This design was run with a modified .lib file in place of the original IHP SG13G2 PDK's. Gate delays, capacitances and power were changed (see the excerpt below), so these are not the results of the original IHP SG13G2. The PDK's .lef, .gds and wire RC files are unchanged.

<file path="src/rtl/fifo_wr_arb.sv">
// fifo_wr_arb: round-robin write-side arbiter sharing one FIFO among NREQ producers.
//
// Ports:
//   clk        system clock, rising edge
//   rst        synchronous active-high reset (shared with the attached FIFO)
//   req        per-requester write request, held with data until granted
//   req_data   requester i data at [i*DW +: DW]
//   gnt        combinational one-hot grant; transfer on the edge where req[i] & gnt[i]
//   fifo_re    read enable the consumer presents to the FIFO
//   fifo_empty FIFO empty flag
//   fifo_we    registered FIFO write enable
//   fifo_din   registered FIFO write data
//   count      predicted occupancy, including a write still in flight
//   full_pred  registered, high when count == DEPTH
module fifo_wr_arb #(
  parameter int unsigned NREQ  = 4,
  parameter int unsigned DW    = 8,
  parameter int unsigned DEPTH = 16
) (
  input  logic                       clk,
  input  logic                       rst,
  input  logic [NREQ-1:0]            req,
  input  logic [NREQ*DW-1:0]         req_data,
  output logic [NREQ-1:0]            gnt,
  input  logic                       fifo_re,
  input  logic                       fifo_empty,
  output logic                       fifo_we,
  output logic [DW-1:0]              fifo_din,
  output logic [$clog2(DEPTH+1)-1:0] count,
  output logic                       full_pred
);

  localparam int unsigned IW = $clog2(NREQ);
  localparam int unsigned CW = $clog2(DEPTH + 1);
  localparam logic [CW-1:0] DepthC = CW'(DEPTH);
  localparam logic [IW-1:0] LastInit = IW'(NREQ - 1);

  logic [IW-1:0] last_q;
  logic [CW-1:0] count_q, count_d;
  logic          we_q;
  logic [DW-1:0] din_q;
  logic          full_q;

  logic          read_ok;
  logic          space;
  logic          xfer;
  logic [IW-1:0] gnt_idx;

  assign read_ok = fifo_re & ~fifo_empty;
  // A read accepted this cycle frees a slot for the write that lands next edge.
  assign space   = (count_q < DepthC) | read_ok;

  // Scan from the requester after the last winner, wrapping around.
  always_comb begin
    int unsigned idx;
    gnt     = '0;
    gnt_idx = '0;
    xfer    = 1'b0;
    idx     = 0;
    if (!rst && space) begin
      for (int unsigned k = 1; k <= NREQ; k++) begin
        idx = (32'(last_q) + k) % NREQ;
        if (!xfer && req[idx]) begin
          xfer         = 1'b1;
          gnt[idx]     = 1'b1;
          gnt_idx      = IW'(idx);
        end
      end
    end
  end

  // Decrement only on a read the FIFO really accepts; the zero guard is defensive.
  always_comb begin
    count_d = count_q;
    case ({xfer, read_ok && (count_q != '0)})
      2'b10:   count_d = count_q + 1'b1;
      2'b01:   count_d = count_q - 1'b1;
      default: count_d = count_q;
    endcase
  end

  always_ff @(posedge clk) begin
    if (rst) begin
      we_q    <= 1'b0;
      din_q   <= '0;
      count_q <= '0;
      full_q  <= 1'b0;
      last_q  <= LastInit;
    end else begin
      we_q    <= xfer;
      count_q <= count_d;
      full_q  <= (count_d == DepthC);
      if (xfer) begin
        din_q  <= req_data[32'(gnt_idx)*DW +: DW];
        last_q <= gnt_idx;
      end
    end
  end

  assign fifo_we   = we_q;
  assign fifo_din  = din_q;
  assign count     = count_q;
  assign full_pred = full_q;

endmodule

</file>
<file path="config.mk">
export PLATFORM = ihp-sg13g2
export DESIGN_NAME = fifo_wr_arb
export DESIGN_NICKNAME = d
export VERILOG_FILES = /design/src/rtl/fifo_wr_arb.sv
export SDC_FILE = /design/constraint.sdc
export NUM_CORES = 1
export LEC_CHECK = 0
export BUFFER_PORTS_ARGS = -buffer_cell sg13g2_buf_2
export CORE_MARGIN = 25
export CORE_UTILIZATION = 30
export CTS_CLUSTER_DIAMETER = 150
export DETAILED_ROUTE_END_ITERATION = 6
export LIB_FILES = /design/modified/sg13g2_stdcell_typ_1p20V_25C.lib
export PLACE_DENSITY_LB_ADDON = 0.1
export SLEW_MARGIN = 20
export SYNTH_ARGS = -nofsm -noshare
export SYNTH_HDL_FRONTEND = slang
export SYNTH_SLANG_ARGS = --single-unit
</file>
<file path="constraint.sdc">
create_clock -name clk -period 1.28 [get_ports clk]
set_input_delay 0.192 -clock clk [delete_from_list [all_inputs] [get_ports clk]]
set_output_delay 0.192 -clock clk [all_outputs]
set_load 0.02 [all_outputs]
</file>
<file path="ihp-sg13g2_excerpts/config.mk">
# Excerpt of ihp-sg13g2/config.mk
# A value set with ?= is a default, which the design's own settings replace.
export DONT_USE_CELLS += \
sg13g2_lgcp_1 \
sg13g2_sighold \
sg13g2_slgcp_1 \
sg13g2_dfrbp_2
export CORE_MARGIN ?= 17.5
export PLACE_DENSITY ?= 0.65
export MIN_ROUTING_LAYER    ?= Metal2
export MAX_ROUTING_LAYER    ?= Metal5
</file>
<file path="ihp-sg13g2_excerpts/tech.lef">
# Excerpt of ihp-sg13g2/lef/sg13g2_tech.lef
LAYER Metal2
  TYPE ROUTING ;
  DIRECTION VERTICAL ;
  PITCH 0.48 ;
  WIDTH 0.20 ;
END Metal2
LAYER Metal3
  TYPE ROUTING ;
  DIRECTION HORIZONTAL ;
  PITCH 0.42 ;
  WIDTH 0.20 ;
END Metal3
LAYER Metal4
  TYPE ROUTING ;
  DIRECTION VERTICAL ;
  PITCH 0.48 ;
  WIDTH 0.20 ;
END Metal4
LAYER Metal5
  TYPE ROUTING ;
  DIRECTION HORIZONTAL ;
  PITCH 0.42 ;
  WIDTH 0.20 ;
END Metal5
# Excerpt of ihp-sg13g2/lef/sg13g2_stdcell.lef
SITE CoreSite
  CLASS CORE ;
  SIZE 0.48 BY 3.78 ;
END CoreSite
</file>
<file path="ihp-sg13g2_excerpts/setRC.tcl">
# Excerpt of ihp-sg13g2/setRC.tcl
# kohm/um and pF/um, for estimates until the routed wires are extracted.
set_layer_rc -layer Metal2 -resistance 2.53519E-03 -capacitance 1.69121E-04
set_layer_rc -layer Metal3 -resistance 1.54329E-03 -capacitance 1.82832E-04
set_layer_rc -layer Metal4 -resistance 6.31424E-04 -capacitance 1.66454E-04
set_layer_rc -layer Metal5 -resistance 6.84051E-04 -capacitance 8.57431E-05
set_wire_rc -signal -resistance 2.07259E-03 -capacitance 1.73072E-04
set_wire_rc -clock -resistance 2.48603E-03 -capacitance 1.44812E-04
</file>
<file path="ihp-sg13g2_excerpts/modified/cells.lib">
/* modified .lib: these are not the original PDK's values */
/* Excerpt of the modified library that the flow read. It holds, for a selection of cell families,
   the type with the most instances after synthesis of the first run. It also covers part of the
   worst setup path after synthesis of the first run. Delay tables are given for some arcs of that
   path, cut to the rows and columns near its slews and loads. Where several tables fit an arc's
   edges, the slowest sets its delay; tables that set no delay on this path are left out. Further
   tables are examples, with their first few index points only. Everything else is left out. */
/* /design/modified/sg13g2_stdcell_typ_1p20V_25C.lib (modified) */
library (sg13g2_stdcell_typ_1p20V_25C) {
  delay_model : table_lookup;
  capacitive_load_unit (1,pf);
  leakage_power_unit : "1pW";
  time_unit : "1ns";
  voltage_unit : "1V";
  nom_voltage : 1.2;
  power_lut_template (POWER_7x7ds1) {
    variable_1 : input_transition_time;
    variable_2 : total_output_net_capacitance;
  }
  lu_table_template (TIMING_DELAY_7x7ds1) {
    variable_1 : input_net_transition;
    variable_2 : total_output_net_capacitance;
  }
  power_lut_template (passive_POWER_7x1ds1) {
    variable_1 : input_transition_time;
  }
  cell (sg13g2_a21oi_1) {
    area : 9.072;
    cell_leakage_power : 123.635;
    pin (Y) {
      direction : "output";
      function : "!((A1*A2)+B1)";
      timing () {
        related_pin : "B1";
        timing_sense : negative_unate;
        timing_type : combinational;
        when : "(A1 * !A2)";
        cell_rise (TIMING_DELAY_7x7ds1) {
          index_1 ("0.0186, 0.0966, 0.174");
          index_2 ("0.001, 0.0234, 0.039");
          values ( \
            "0.0323038, 0.129854, 0.195976", \
            "0.0521762, 0.155577, 0.22188", \
            "0.0642858, 0.180108, 0.247102" \
          );
        }
      }
    }
    pin (A1) {
      direction : "input";
      capacitance : 0.0020796;
    }
    pin (A2) {
      direction : "input";
      capacitance : 0.00210415;
    }
    pin (B1) {
      direction : "input";
      capacitance : 0.00198602;
    }
  }
  cell (sg13g2_a221oi_1) {
    area : 14.5152;
    pin (Y) {
      direction : "output";
      function : "!((A1*A2)+(B1*B2)+C1)";
      timing () {
        related_pin : "B1";
        timing_sense : negative_unate;
        timing_type : combinational;
        when : "(A1 * !A2 * B2 * !C1)";
        cell_rise (TIMING_DELAY_7x7ds1) {
          index_1 ("0.0186, 0.0966");
          index_2 ("0.001, 0.0234");
          values ( \
            "0.069668, 0.216249", \
            "0.0891366, 0.237944" \
          );
        }
      }
    }
    pin (A1) {
      direction : "input";
      capacitance : 0.00204692;
    }
    pin (A2) {
      direction : "input";
      capacitance : 0.0020717;
    }
    pin (B1) {
      direction : "input";
      capacitance : 0.00201793;
    }
    pin (B2) {
      direction : "input";
      capacitance : 0.00208421;
    }
    pin (C1) {
      direction : "input";
      capacitance : 0.00197057;
    }
  }
  cell (sg13g2_and2_1) {
    area : 9.072;
    cell_leakage_power : 148.619;
    pin (X) {
      direction : "output";
      function : "(A*B)";
      timing () {
        related_pin : "A";
        timing_sense : positive_unate;
        timing_type : combinational;
        cell_rise (TIMING_DELAY_7x7ds1) {
          index_1 ("0.0186, 0.0966");
          index_2 ("0.001, 0.0234, 0.039");
          values ( \
            "0.0709383, 0.144538, 0.1913", \
            "0.105381, 0.180022, 0.226703" \
          );
        }
      }
    }
    pin (A) {
      direction : "input";
      capacitance : 0.00183064;
    }
    pin (B) {
      direction : "input";
      capacitance : 0.00182601;
    }
  }
  cell (sg13g2_buf_8) {
    area : 23.5872;
    cell_leakage_power : 872.789;
    pin (X) {
      direction : "output";
      function : "A";
      timing () {
        related_pin : "A";
        timing_sense : positive_unate;
        timing_type : combinational;
        cell_fall (TIMING_DELAY_7x7ds1) {
          index_1 ("0.0186, 0.0966, 0.174");
          index_2 ("0.001, 0.1872");
          values ( \
            "0.0542151, 0.110582", \
            "0.0861703, 0.143578", \
            "0.107446, 0.166714" \
          );
        }
      }
      internal_power () {
        related_pin : "A";
        rise_power (POWER_7x7ds1) {
          index_1 ("0.0186, 0.0966, 0.174");
          index_2 ("0.001, 0.1872, 0.312");
          values ( \
            "0.0287867, 0.032079, 0.0322455", \
            "0.0282196, 0.0304978, 0.0312855", \
            "0.028574, 0.030021, 0.0302008" \
          );
        }
      }
    }
    pin (A) {
      direction : "input";
      capacitance : 0.00685262;
    }
  }
  cell (sg13g2_dfrbpq_1) {
    area : 48.9888;
    cell_leakage_power : 382.887;
    pin (Q) {
      direction : "output";
      function : "IQ";
      timing () {
        related_pin : "CLK";
        timing_sense : non_unate;
        timing_type : rising_edge;
        cell_fall (TIMING_DELAY_7x7ds1) {
          index_1 ("0.0186, 0.0966, 0.174");
          index_2 ("0.001, 0.0234, 0.039");
          values ( \
            "0.186685, 0.253033, 0.294915", \
            "0.232192, 0.298692, 0.34074", \
            "0.262784, 0.329249, 0.371251" \
          );
        }
      }
    }
    pin (CLK) {
      direction : "input";
      capacitance : 0.00235423;
      internal_power () {
        rise_power (passive_POWER_7x1ds1) {
          index_1 ("0.0186, 0.0966");
          values ( \
            "0.0101631, 0.00980766" \
          );
        }
      }
    }
    pin (D) {
      direction : "input";
      capacitance : 0.00120668;
    }
    pin (RESET_B) {
      direction : "input";
      capacitance : 0.00432366;
    }
    ff (IQ,IQN) {
      clear : "RESET_B'";
      clocked_on : "CLK";
      next_state : "D";
    }
  }
  cell (sg13g2_inv_1) {
    area : 5.4432;
    cell_leakage_power : 74.3438;
    pin (Y) {
      direction : "output";
      function : "!(A)";
      timing () {
        related_pin : "A";
        timing_sense : negative_unate;
        timing_type : combinational;
        cell_rise (TIMING_DELAY_7x7ds1) {
          index_1 ("0.0186, 0.0966");
          index_2 ("0.001, 0.0234, 0.039");
          values ( \
            "0.0281736, 0.116309, 0.175548", \
            "0.0545718, 0.174509, 0.236109" \
          );
        }
      }
    }
    pin (A) {
      direction : "input";
      capacitance : 0.00286745;
    }
  }
  cell (sg13g2_nand2_1) {
    area : 7.2576;
    cell_leakage_power : 56.0595;
    pin (Y) {
      direction : "output";
      function : "!(A*B)";
    }
    pin (A) {
      direction : "input";
      capacitance : 0.0023376;
    }
    pin (B) {
      direction : "input";
      capacitance : 0.00241228;
    }
  }
  cell (sg13g2_nand4_1) {
    area : 10.8864;
    pin (Y) {
      direction : "output";
      function : "!(A*B*C*D)";
      timing () {
        related_pin : "D";
        timing_sense : negative_unate;
        timing_type : combinational;
        cell_fall (TIMING_DELAY_7x7ds1) {
          index_1 ("0.0186, 0.0966, 0.174");
          index_2 ("0.001, 0.0234");
          values ( \
            "0.0788085, 0.247845", \
            "0.103354, 0.275486", \
            "0.120175, 0.297764" \
          );
        }
      }
    }
    pin (A) {
      direction : "input";
      capacitance : 0.00232553;
    }
    pin (B) {
      direction : "input";
      capacitance : 0.00243838;
    }
    pin (C) {
      direction : "input";
      capacitance : 0.00245355;
    }
    pin (D) {
      direction : "input";
      capacitance : 0.00242947;
    }
  }
  cell (sg13g2_nor2_1) {
    area : 7.2576;
    cell_leakage_power : 94.5328;
    pin (Y) {
      direction : "output";
      function : "!(A+B)";
      timing () {
        related_pin : "A";
        timing_sense : negative_unate;
        timing_type : combinational;
        cell_rise (TIMING_DELAY_7x7ds1) {
          index_1 ("0.0186, 0.0966, 0.174");
          index_2 ("0.001, 0.0234");
          values ( \
            "0.030622, 0.126229", \
            "0.0478957, 0.148949", \
            "0.0572816, 0.168773" \
          );
        }
      }
    }
    pin (A) {
      direction : "input";
      capacitance : 0.00304068;
    }
    pin (B) {
      direction : "input";
      capacitance : 0.00291906;
    }
  }
  cell (sg13g2_o21ai_1) {
    area : 9.072;
    cell_leakage_power : 77.2504;
    pin (Y) {
      direction : "output";
      function : "!((A1+A2)*B1)";
      timing () {
        related_pin : "A1";
        timing_sense : negative_unate;
        timing_type : combinational;
        cell_rise (TIMING_DELAY_7x7ds1) {
          index_1 ("0.0186, 0.0966");
          index_2 ("0.001, 0.0234, 0.039");
          values ( \
            "0.0748625, 0.250462, 0.370702", \
            "0.10679, 0.286756, 0.407313" \
          );
        }
      }
      internal_power () {
        related_pin : "B1";
        rise_power (POWER_7x7ds1) {
          index_1 ("0.0186, 0.0966");
          index_2 ("0.001, 0.0234");
          values ( \
            "0.00165709, 0.00215961", \
            "0.00150703, 0.00192866" \
          );
        }
      }
    }
    pin (A1) {
      direction : "input";
      capacitance : 0.00323669;
    }
    pin (A2) {
      direction : "input";
      capacitance : 0.00320698;
    }
    pin (B1) {
      direction : "input";
      capacitance : 0.00308124;
    }
  }
  cell (sg13g2_or2_1) {
    area : 9.072;
    cell_leakage_power : 67.788;
    pin (X) {
      direction : "output";
      function : "(A+B)";
    }
    pin (A) {
      direction : "input";
      capacitance : 0.0021725;
    }
    pin (B) {
      direction : "input";
      capacitance : 0.00202147;
    }
  }
  cell (sg13g2_or4_1) {
    area : 14.5152;
    pin (X) {
      direction : "output";
      function : "(A+B+C+D)";
      timing () {
        related_pin : "A";
        timing_sense : positive_unate;
        timing_type : combinational;
        cell_fall (TIMING_DELAY_7x7ds1) {
          index_1 ("0.0186, 0.0966");
          index_2 ("0.001, 0.0234");
          values ( \
            "0.22918, 0.336149", \
            "0.261387, 0.368331" \
          );
        }
      }
    }
    pin (A) {
      direction : "input";
      capacitance : 0.00227731;
    }
    pin (B) {
      direction : "input";
      capacitance : 0.00219749;
    }
    pin (C) {
      direction : "input";
      capacitance : 0.00216866;
    }
    pin (D) {
      direction : "input";
      capacitance : 0.00209642;
    }
  }
  cell (sg13g2_tiehi) {
    area : 7.2576;
    cell_leakage_power : 74.3246;
    pin (L_HI) {
      direction : "output";
      function : "1";
    }
  }
  cell (sg13g2_xnor2_1) {
    area : 14.5152;
    cell_leakage_power : 116.86;
    pin (Y) {
      direction : "output";
      function : "!(A^B)";
      timing () {
        related_pin : "A";
        timing_sense : non_unate;
        timing_type : combinational;
        cell_rise (TIMING_DELAY_7x7ds1) {
          index_1 ("0.0186, 0.0966, 0.174");
          index_2 ("0.001, 0.0234");
          values ( \
            "0.0505884, 0.173366", \
            "0.0762022, 0.203282", \
            "0.0921139, 0.229121" \
          );
        }
      }
    }
    pin (A) {
      direction : "input";
      capacitance : 0.00505961;
    }
    pin (B) {
      direction : "input";
      capacitance : 0.00457948;
    }
  }
}
</file>
(results with the modified .lib)
# --- Word level (Yosys, flattened, before mapping) ---
# Index checks and enable logic that the tools add are counted.
op_classes:
  add_sub_neg: 6
  magnitude_cmp: 9
  eq_ne: 3
  n_shift: 1
  n_mux: 38
  bitwise: 6
  reduce_logical: 14
ops:
  columns: ["cell", "n"]
  rows:
  - ["$mux 4", 8]
  - ["$shiftx 32x6->8", 1]
  - ["$mux 1", 16]
  - ["$lt 2x3->1 const B", 4]
  - ["$or 4x4->4", 3]
  - ["$mux 2", 5]
  - ["$pmux 5 s2", 1]
  - ["$logic_and 1x1->1", 9]
  - ["$bmux 1 s2", 4]
  - ["$demux 1 s2", 4]
  - ["$ge 2x1->1 const B", 4]
  - ["$add 5x1->5 const B", 1]
  - ["$eq 5x5->1 const B", 1]
  - ["$lt 5x5->1 const B", 1]
  - ["$reduce_bool 5->1", 1]
  - ["$sub 5x1->5 const B", 1]
  - ["$add 2x1->2 const B", 2]
  - ["$add 2x2->2 const B", 2]
  - ["$logic_not 1->1", 4]
  - ["$eq 2x1->1 const B", 1]
  - ["$eq 2x2->1 const B", 1]
  - ["$and 1x1->1", 1]
  - ["$not 1->1", 1]
  - ["$or 1x1->1", 1]
totals:
  ff_bits: 17
  input_bits: 40
  output_inout_bits: 19
  word_cells: 82

# --- Logic depth before layout (Yosys ltp) ---
# Gate-level depths: netlist of the first run.
logic_depth:
  ltp_word: 20
  depth_mapped: 10
  mapped_depth_nobuf: 7

# --- Worst setup path after synthesis of the first run ---
# Ideal clock, no wire load.
synth_timing:
  path_kind: "reg2reg"
  startpoint: "reg count_q[0], in the netlist count[0]"
  endpoint: "reg full_q, in the netlist full_pred"
  setup_ns: 0.141
  arrival_time_ns: 1.052
  required_ns: 1.139
  slack_ns: 0.087
  stages_incl_launch_ff: 8
  path_buffers: 1
  period_less_slack_ns: 1.193
  path_cell_list: "dfrbpq_1 buf_8 or4_1 a21o_1 a21oi_1 nand4_1 a221oi_1 and2_1"
synth_via:
  elab_chain_len: 7
  elab_cells_between_ends: 12
  classes_between: "add/sub: 2; order compare: 1; eq/ne: 3; mux: 2; bitwise: 1; reduce/logical: 3"
synth_lines:
  columns: ["item", "line_no", "source"]
  rows:
  - ["start, declared", "39", "logic [CW-1:0] count_q, count_d;"]
  - ["start signal, assigned", "91", "count_q <= count_d;"]
  - ["$lt 5x5->1", "51", "assign space = (count_q < DepthC) | read_ok;"]
  - ["$or 1x1->1", "51", null]
  - ["$logic_and 1x1->1", "60", "if (!rst && space) begin"]
  - ["$mux 1", "60", null]
  - ["$eq 2x1->1 / $eq 2x2->1 (equally long branches)", "75", "case ({xfer, read_ok && (count_q != '0)})"]
  - ["$pmux 5 s2 *", "75", null]
  - ["$eq 5x5->1 *", "92", "full_q <= (count_d == DepthC);"]
  - ["end signal, assigned", "92", null]
  - ["end, declared", "42", "logic full_q;"]
# Mark *: on every way between the ends. The rest lies on a longest branch, timed or not.
# A chain may end at the register's enable or synchronous reset.

# --- Final worst setup path of the first run ---
layout_timing:
  startpoint: "reg last_q[0]"
  endpoint: "out gnt[1]"
layout_via:
  elab_chain_len: 17
  elab_cells_between_ends: 55
  classes_between: "add/sub: 4; order compare: 8; mux: 30; bitwise: 3; reduce/logical: 10"
layout_lines:
  columns: ["item", "line_no", "source"]
  rows:
  - ["start, declared", "38", "logic [IW-1:0] last_q;"]
  - ["start signal, assigned", "88", "last_q <= LastInit;"]
  - ["start signal, assigned", "95", "last_q <= gnt_idx;"]
  - ["parallel branches: the longest is 15 deep, another holds $lt 2x3->1", null, null]
  - ["$mux 4 *", "63", "if (!xfer && req[idx]) begin"]
  - ["$mux 4 *", "60", null]
  - ["end, declared", "24", "output logic [NREQ-1:0] gnt,"]
# Mark *: on every way between the ends. The select of a mux whose other input is x is not followed.

# --- Use of the excerpt's cells after synthesis of the first run ---
synth_cells_by_type:
  columns: ["cell_type", "n", "area_um2"]
  rows:
  - ["o21ai_1", 34, 308.4]
  - ["dfrbpq_1", 17, 832.8]
  - ["a21oi_1", 17, 154.2]
  - ["inv_1", 17, 92.5]
  - ["nand2_1", 12, 87.1]
  - ["or2_1", 11, 99.8]
  - ["nor2_1", 11, 79.8]
  - ["buf_8", 7, 165.1]
  - ["a221oi_1", 5, 72.6]
  - ["and2_1", 3, 27.2]
  - ["xnor2_1", 2, 29.0]
  - ["nand4_1", 2, 21.8]
  - ["or4_1", 1, 14.5]
  - ["tiehi", 1, 7.3]
  - ["types not in the excerpt (13)", 39, 426.3]
  - ["total", 179, 2418.6]

# --- Slew, load and delay along the worst setup path after synthesis of the first run ---
# Ideal clock, no wire load.
synth_path_start:
  path_kind: "reg2reg"
  launch_clk_at_ns: 0.0000
synth_arcs:
  columns: ["cell_type", "pins", "edges", "in_slew_ns", "load_pF", "cell_delay_ns"]
  rows:
  - ["dfrbpq_1", "CLK->Q", "rise->fall", 0.0000, 0.0267, 0.2511]
  - ["buf_8", "A->X", "fall->fall", 0.1072, 0.0207, 0.0952]
  - ["or4_1", "A->X", "fall->fall", 0.0228, 0.0108, 0.2774]
  - ["a21o_1", "A2->X", "fall->fall", 0.0828, 0.0048, 0.1002]
  - ["a21oi_1", "B1->Y", "fall->rise", 0.0242, 0.0025, 0.0404]
  - ["nand4_1", "D->Y", "rise->fall", 0.0408, 0.0020, 0.0936]
  - ["a221oi_1", "B1->Y", "fall->rise", 0.0708, 0.0030, 0.0961]
  - ["and2_1", "A->X", "rise->rise", 0.0787, 0.0012, 0.0981]
synth_capture:
  arrival_time_ns: 1.0521
  required_ns: 1.1389
  slack_ns: 0.0868

(results with the modified .lib)
==> metrics.csv, run 1 <==
stage,metric,value,unit
outcome,status,completed,
sta,skew,1.98,ps
setup_path,cp.arrival,1030,ps
clock_network,numCtsBuffers,5,
global_routing,antenna_found_initial,0,
logic_synthesis,synthFlopType,dfrbpq_1,
finish,antennaDiodeCount,0,
setup_path,critPathKind,reg -> out,
logic_synthesis,synth_top_area_cell,dfrbpq_1,
floorplanning,io_pins,59,
sta,fmaxAchievable,820,MHz
setup_path,start_kind,register,
global_routing,grt_first_pass_wirelength,9.51,mm
setup_path,path_max_fanout,8,
sta,layout_min_cycle_time,1220,ps
floorplanning,fp-row-count,23,
placement,port_buffers,58,
run,maxCapViolCount,0,
drt,routedWlPerCell,23.8,um
sta,worst_pin_slew,209,ps
floorplanning,taps,0,
sta,final.period_utilization,95.3,%
floorplanning,start_util,31.2,%
drt,drc,0,
setup_path,cp_num_buf_inv,3,
drt,via_count,1431,
finish,fillers,534,
sta,drv_fanout,0,
logic_synthesis,syn_area_per_cell,13.5,um^2
finish,finalInstanceArea,3120,um^2
floorplanning,die-area,19500,um^2
floorplanning,die_x,140,um
logic_synthesis,synthXorXnorAreaFrac,1.80,%
logic_synthesis,ys_seq_area_share,34.4,%
logic_synthesis,synth_warnings,1,
setup_path,cp_slowest_stage_delay,210,ps
logic_synthesis,synth_comb_area_leader,compound AO/OA/AOI/OAI gates,
logic_synthesis,netlist_top_cells_area,"dfrbpq_1, o21ai_1, buf_8",
setup_path,crit_slowest_cell,dfrbpq_1,
logic_synthesis,synth_cell_types,27,
drt,vias_per_cell,5.26,
clock_network,cts-hold-fix-buffers,0,
drt,firstDrtPassIters,4,
sta,whs,251,ps
logic_synthesis,syn_inst,179,
placement,hpwl,5.43,mm
global_routing,grt_max_degree,9,
power,p_leak,370,nW
clock_network,clockBufferDepth,2,
clock_network,cts_sinks,17,
placement,globalplace.congestion,0.510,
finish,drive_above_1_share,27.6,%
logic_synthesis,synthMuxAreaShare,0,%
clock_network,clkSlewWorstSetupHoldPaths,30,ps
min_path,whs_path_depth,4,
placement,placed_cell_area,3000,um^2
setup_path,critPathRequiredTime,1090,ps
logic_synthesis,syn-cell-area,2420,um^2
finish,synthToLayoutAreaGrowth,29.2,%
sta,hold_viol,0,
sta,setup_viol,0,
drt,first_iter_violations,61,
power,p_per_area,446,nW/um^2
logic_synthesis,yosys-top-cells-count,"o21ai_1, a21oi_1, dfrbpq_1, inv_1, nand2_1",
floorplanning,die_height,140,um
setup_path,critical_path.endpoint_type,primary output,
setup_path,reg2reg_depth,8,
power,total_power,0.00139,W
logic_synthesis,yosys.area_share.simple,23.7,%
setup_path,path_delay_family,buffers and inverters,
drt,wirelength,6.48,mm
clock_network,clk_latency,150,ps
floorplanning,fp.coreArea,7760,um^2
power,vdd_drop_max,0.00520,V
sta,tns,0,ps
sta,timing.slew.headroom,91.7,%
global_routing,first_global_vias,1485,
setup_path,path_cells,buf_1 > nor2b_1 > a21o_1 > or2_1 > nand3b_1 > inv_2 > buf_2,
min_path,holdCritPathClass,in -> reg,
clock_network,cts_tree,built,
logic_synthesis,ys_ff_latch,17,
drt,ant_nets,0,
global_routing,grt-ovfl-total,0,
finish,fin_nets,311,
logic_synthesis,synth-compound-area-share,26.3,%
setup_path,cp.depth,7,
sta,slew_violations,0,
logic_synthesis,synth_top_area_share,34.4,%
logic_synthesis,yosysMostFrequentCell,o21ai_1,
clock_network,htree_levels,2,
global_routing,grt_usage,4.49,%
clock_network,cts_root_buf,buf_4,
[worst min-delay path, cell delays in order]
cell and delay, ps:
buf_2 50, nand2b_1 30, a221oi_1 40, a21o_1 50
[per-layer routing]
| layer | wire [um] | global-route usage [%] | vias up |
|---|---|---|---|
| Metal1 | - | - | 790 |
| Metal2 | 3720 | 11.5 | 631 |
| Metal3 | 2720 | 7.01 | 10 |
| Metal4 | 35 | 0 | 0 |
| Metal5 | 0 | 0 | - |
[flip-flops by register name, indices dropped and copies added (netlist names)]
| signal | count |
|---|---|
| count | 5 |
| fifo_din | 8 |
| fifo_we | 1 |
| full_pred | 1 |
| last_q | 2 |
[cell type report]
type                       instances  area (um^2)  share of cell area [%]
multi-input combinational        130         1260                    40.2
clock buffer                       8         99.8                    3.19
sequential                        17          835                    26.7
inverter                          17         96.2                    3.08
timing repair buffer              83          715                    22.9
tie                               17          123                    3.95
[power breakdown]
group | switching, W | internal [W]
logic | 0.000223 | 0.000153
clock network | 0.000117 | 0.000146
registers | 0.0000185 | 0.000734
[per-stage QoR]
stage	instances	setup slack, ps	util (%)
floorplan	195	86.8	-
global placement	262	60.8	38.7
detailed placement	262	66.9	38.7
CTS	270	16.1	40.0
global route	272	-8.54	40.3
finish	272	59.9	40.3
[worst paths after layout]
kind | start | to | slack, ps
setup / recovery | last_q[0] | gnt[1] | 60
hold / removal | req_data[31] | fifo_din[7] | 250
setup reg to reg | last_q[0] | fifo_din[6] | 110
hold reg to reg | fifo_din[0] | fifo_din[0] | 320
[kinds of logic (layout without fill, tap and decap cells)]
logic type / after synthesis / in the layout
AOI/OAI and AO/OA: 64 / 64
other: 1 / 17
buffers and inverters: 31 / 108
DFF: 17 / 17
and+or+nand+nor: 63 / 63
xor gates and xnor gates: 3 / 3
[timing repair]
action	CTS	global route
resized for setup	1	3
gates cloned	0	0
endpoints found under the setup margin	1	8
pin swaps	0	2
setup buffers	0	2
[layout by cell type (no fill, tap or decap), drive strengths merged]
master  instances
buf            91
o21ai          34
a21oi          17
tiehi          17
dfrbpq         17
inv            17
nand2          12
or2            11
nor2           11
nand2b          8
a21o            7
a221oi          5
nor2b           4
nor4            4
and2            3
nand3b          3
nor3            3
nand4           2
xnor2           2
or4             1
and4            1
a22oi           1
xor2            1
Note: power is estimated with default switching activity, not from simulation.
==> inputs of run 2 (changes only) <==
- RECOVER_POWER: default -> 25
- SLEW_MARGIN: 20 -> default
- clock period: 1.28 -> 1.3 ns (I/O delays scaled with it)
(results with the modified .lib)
==> run 2 against run 1 <==
Die area stayed put. Combinational power is 5% lower. Sequential share of layout area hardly changed. Wire length is 4.5% lower. Critical path type unchanged. Setup slack better by 39 ps. Highest routed layer unchanged. Total power is 2.4% lower.
==> metrics.csv, run 2 (synthesis results as in run 1) <==
stage,metric,value,unit
sta,setup_viol,0,
drt,metal4_length,96,um
drt,routedWlPerCell,22.7,um
sta,slew_violations,0,
outcome,status,completed,
global_routing,grt_first_pass_wirelength,9.54,mm
setup_path,crit_end,gnt[1],
finish,fillers,541,
setup_path,path_common_cell,nand3b_1,
finish,antennaDiodeCount,0,
floorplanning,taps,0,
sta,fmaxAchievable,833,MHz
floorplanning,die_x,140,um
drt,wirelength_metal2,3.39,mm
setup_path,cp.depth,7,
clock_network,cts_root_buf,buf_4,
global_routing,antenna_found_initial,0,
setup_path,path_max_fanout,8,
sta,timing.slew.headroom,92.3,%
run,maxCapViolCount,0,
drt,first_iter_violations,53,
drt,via_count,1416,
sta,tns,0,ps
finish,fin_nets,311,
sta,worst_pin_slew,193,ps
drt,metal3_length,2.70,mm
setup_path,critPathKind,reg -> out,
global_routing,grt_usage,4.42,%
finish,largest_register_ffs,8,
power,p_per_area,436,nW/um^2
placement,port_buffers,58,
drt,ant_nets,0,
drt,wirelength,6.19,mm
power,total_power,0.00136,W
clock_network,clk_latency,150,ps
finish,multiInputGateArea,1250,um^2
setup_path,cp-startpoint,last_q[1],
setup_path,reg2reg_depth,8,
drt,drc,0,
global_routing,grt-ovfl-total,0,
floorplanning,start_util,31.2,%
clock_network,numCtsBuffers,5,
setup_path,start_kind,register,
sta,hold_viol,0,
sta,drv_fanout,0,
floorplanning,die_height,140,um
setup_path,critPathRequiredTime,1110,ps
sta,layout_min_cycle_time,1200,ps
setup_path,crit_slowest_cell,dfrbpq_2,
floorplanning,fp-row-count,23,
setup_path,timing.rr.end,fifo_din[5],
sta,rsz0062_at_grt,false,
finish,regArea,835,um^2
floorplanning,io_pins,59,
setup_path,cp_slowest_stage_delay,260,ps
power,vdd_drop_max,0.00268,V
finish,layout_common_cells,"buf_2, o21ai_1, buf_1",
clock_network,cts_sinks,17,
drt,vias_per_cell,5.21,
drt,firstDrtPassIters,4,
finish,layout_commonest_cell,buf_2,
clock_network,cts_tree,built,
clock_network,clockBufferDepth,2,
setup_path,r2r-start,last_q[1],
sta,whs,190,ps
setup_path,cp_num_buf_inv,3,
power,p_leak,368,nW
clock_network,htree_levels,2,
clock_network,clkSlewWorstSetupHoldPaths,30,ps
sta,skew,3.45,ps
setup_path,cp.arrival,1010,ps
finish,drive_above_1_share,24.3,%
setup_path,r2r_slack,140,ps
global_routing,first_global_vias,1519,
global_routing,grt_max_degree,9,
setup_path,path_cells,nand3b_1 > o21ai_1 > or2_1 > nand3b_1 > buf_2 > inv_2 > buf_8,
floorplanning,fp.coreArea,7760,um^2
floorplanning,die-area,19500,um^2
placement,globalplace.congestion,0.511,
min_path,holdCritPathClass,in -> reg,
finish,synthToLayoutAreaGrowth,29.0,%
sta,final.period_utilization,92.4,%
setup_path,path_delay_family,simple AND/OR/NAND/NOR gates,
setup_path,critical_path.endpoint_type,primary output,
placement,hpwl,5.19,mm
==> run 2: cell types whose count changed in the layout (fill, tap and decap cells not counted) <==
| cell | change |
|---|---|
| nand2_2 | -1 |
| buf_1 | +8 |
| buf_8 | +1 |
| buf_2 | -9 |
| nand2_1 | +1 |
==> run 2: cell type report <==
type | count | area share, %
multi-input cells | 130 | 40.1
tie cells | 17 | 3.95
repair buffers | 83 | 22.9
inverters | 17 | 3.08
clock buffers | 8 | 3.20
flip-flops and latches | 17 | 26.7
==> run 2: how the worst min path moves through the flow <==
| stage | startpoint | to | cells past startpoint |
|---|---|---|---|
| after floorplan | rst | count[3] | 2 |
| after global placement | fifo_din[7] | fifo_din[7] | 1 |
| after detailed placement | fifo_din[0] | fifo_din[0] | 1 |
| after CTS | rst | count[3] | 2 |
| after global routing | rst | count[3] | 2 |
| final | rst | count[3] | 2 |
==> run 2: per-layer routing <==
layer	part of all wire [%]	vias up	track usage, %
Metal4	1.6	0	0
Metal5	0	-	0
Metal3	44	19	7.09
Metal2	55	609	11.1
Metal1	-	788	-
==> run 2: timing repair <==
item                                    CTS  global route
endpoints found under the setup margin    1             3
resized for setup                         1             4
hold buffers                              0             0
setup buffers                             2             1
pin swaps                                 0             1
cloned                                    0             0
==> run 2: power breakdown <==
part / internal (W) / switching [W]
clock: 0.000144 / 0.000115
sequential: 0.000723 / 0.0000190
combinational: 0.000149 / 0.000210
total: 0.00102 / 0.000344
==> run 2: metrics by stage <==
stage / worst slack [ps] / utilization [%] / cells / cell area (um^2)
after detailed placement: 37.6 / 38.6 / 262 / 3000
after global placement: 31.5 / 38.6 / 262 / 3000
after global routing: 6.33 / 40.2 / 272 / 3120
after floorplan: 107 / - / 195 / 2530
final: 99.3 / 40.2 / 272 / 3120
after CTS: 34.5 / 40.0 / 271 / 3110
==> run 2: worst register-to-register path: stages, from the launching register on <==
cell	delay (ps)
dfrbpq_2	260
nand3b_1	110
o21ai_1	60
or2_1	130
nand3b_1	80
buf_2	90
buf_2	90
o21ai_1	110
o21ai_1	90
==> inputs of run 3 (changes only) <==
- clock period: 1.3 -> 1.5 ns (I/O delays scaled with it)
(results with the modified .lib)
==> run 3 against run 2 <==
Count of clock-buffer cells in the layout is the same. Highest routed layer unchanged. Sequential share of layout area grew 0.71 points. Wire length shrank 1.6%. Clock power shrank 15%. Clock skew grew 1.8 ps. Setup slack gained 38 ps. Register-to-register slack gained 80 ps. First-iteration DRC count shrank 11%. Design area shrank 2.8%. Die area is the same. Total power shrank 15%. Critical path depth is the same.
==> metrics.csv, run 3 (synthesis results as in run 1) <==
stage,metric,value,unit
power,p_leak,369,nW
clock_network,ctsResizeCount,0,
min_path,whs_endpoint,count[3],
clock_network,clockBufferDepth,2,
drt,metal4_length,17,um
finish,drive_above_1_share,22.0,%
clock_network,numCtsBuffers,5,
sta,rsz0062_at_grt,false,
sta,final.period_utilization,90.8,%
global_routing,grt-ovfl-total,0,
floorplanning,die-area,19500,um^2
sta,fmaxAchievable,734,MHz
clock_network,clk_latency,150,ps
clock_network,cts_setup_buffers,0,
sta,whs,227,ps
sta,slew_violations,0,
min_path,whs_path_depth,2,
floorplanning,fp-row-count,23,
finish,layout_commonest_cell,buf_2,
setup_path,timing.rr.end,fifo_din[3],
setup_path,path_max_fanout,7,
sta,skew,5.27,ps
power,seqPwrFrac,55.5,%
finish,finalInstanceArea,3030,um^2
drt,drc,0,
drt,wirelength,6.09,mm
setup_path,critPathRequiredTime,1270,ps
global_routing,antenna_found_initial,0,
drt,routedWlPerCell,23.1,um
floorplanning,fp.coreArea,7760,um^2
finish,largest_register_ffs,8,
sta,setup_viol,0,
clock_network,cts_root_buf,buf_4,
setup_path,r2r_slack,220,ps
global_routing,grt_first_pass_wirelength,9.33,mm
drt,vias_per_cell,5.21,
drt,metal3_length,2.77,mm
setup_path,critPathKind,reg -> out,
placement,globalplace.congestion,0.512,
clock_network,clkSlewWorstSetupHoldPaths,30,ps
clock_network,htree_levels,2,
min_path,holdCritPathClass,in -> reg,
global_routing,grt_usage,4.34,%
drt,firstDrtPassIters,4,
min_path,min_from,rst,
sta,drv_fanout,0,
global_routing,first_global_vias,1488,
setup_path,cp.arrival,1140,ps
setup_path,critical_path.endpoint_type,primary output,
sta,timing.slew.headroom,87.2,%
power,p_int,0.000867,W
power,p_comb_share,25.4,%
placement,port_buffers,58,
clock_network,cts-hold-fix-buffers,0,
drt,wirelength_metal2,3.30,mm
finish,fin_nets,303,
placement,hpwl,5.14,mm
sta,worst_pin_slew,320,ps
run,maxCapViolCount,0,
outcome,status,completed,
setup_path,r2r-start,last_q[1],
floorplanning,start_util,31.2,%
floorplanning,taps,0,
sta,tns,0,ps
floorplanning,io_pins,59,
power,p_sw,0.000290,W
drt,via_count,1376,
power,pwr-share-clk,19.1,%
power,swShare,25.0,%
finish,layout_common_cells,"buf_2, o21ai_1, buf_1",
global_routing,grt_max_degree,9,
finish,antennaDiodeCount,0,
floorplanning,die_height,140,um
floorplanning,die_x,140,um
clock_network,cts_tree,built,
setup_path,start_kind,register,
sta,layout_min_cycle_time,1360,ps
setup_path,reg2reg_depth,9,
drt,first_iter_violations,47,
power,p_per_area,381,nW/um^2
clock_network,cts_sinks,17,
finish,synthToLayoutAreaGrowth,25.4,%
placement,placed_cell_area,2940,um^2
drt,ant_nets,0,
power,vdd_drop_max,0.00149,V
sta,hold_viol,0,
## run 3: cell types whose count changed in the layout (fill, tap and decap cells not counted), sizes merged
cell,before,now
buf,91,83
## run 3: per-stage QoR
step	utilization, %	total power, W	instances	setup WS [ps]
after floorplan	-	0.000857	195	307
after global placement	37.8	0.000951	254	244
after detailed placement	37.8	0.000949	254	209
after CTS	39.1	0.00118	262	94.1
after global routing	39.1	0.00124	264	23.6
final	39.1	0.00116	264	138
## run 3: power by group through the flow
| stage | combinational [W] | sequential [W] | clock [W] |
|---|---|---|---|
| final | 0.000294 | 0.000643 | 0.000221 |
| after global routing | 0.000332 | 0.000648 | 0.000261 |
| after CTS | 0.000301 | 0.000644 | 0.000232 |
| after detailed placement | 0.000300 | 0.000649 | 0 |
| after global placement | 0.000302 | 0.000649 | 0 |
| after floorplan | 0.000186 | 0.000671 | 0 |
## run 3: layout make-up
class,count,area [um^2]
Fill cell,555,4730
Multi-Input combinational cell,130,1250
Sequential cell,17,833
Timing Repair Buffer,75,633
Tie cell,17,123
Clock buffer,8,99.8
Inverter,17,92.5
## run 3: worst max-delay path: stages, from the launching register on
cell and delay, ps:
dfrbpq_1 280, buf_1 110, nand2_1 80, a21o_1 90, or2_1 170, nand3b_1 80, inv_1 90, buf_2 100
## run 3: worst max path at each step
stage                         start          end  slack, ps  depth (start not counted)
after floorplan            count[0]    full_pred        310                          7
after global routing      last_q[1]       gnt[1]         20                          6
final                     last_q[1]       gnt[1]        140                          7
after global placement       req[1]       gnt[1]        240                          8
after detailed placement     req[1]  fifo_din[5]        210                          9
after CTS                 last_q[1]       gnt[1]         90                          6
## run 3: metal layers
metal | GRT usage (%) | up-vias | part of all wire, %
Metal5 | 0 | - | 0
Metal4 | 0 | 0 | 0.28
Metal3 | 7.30 | 4 | 46
Metal2 | 10.4 | 601 | 54
Metal1 | - | 771 | -
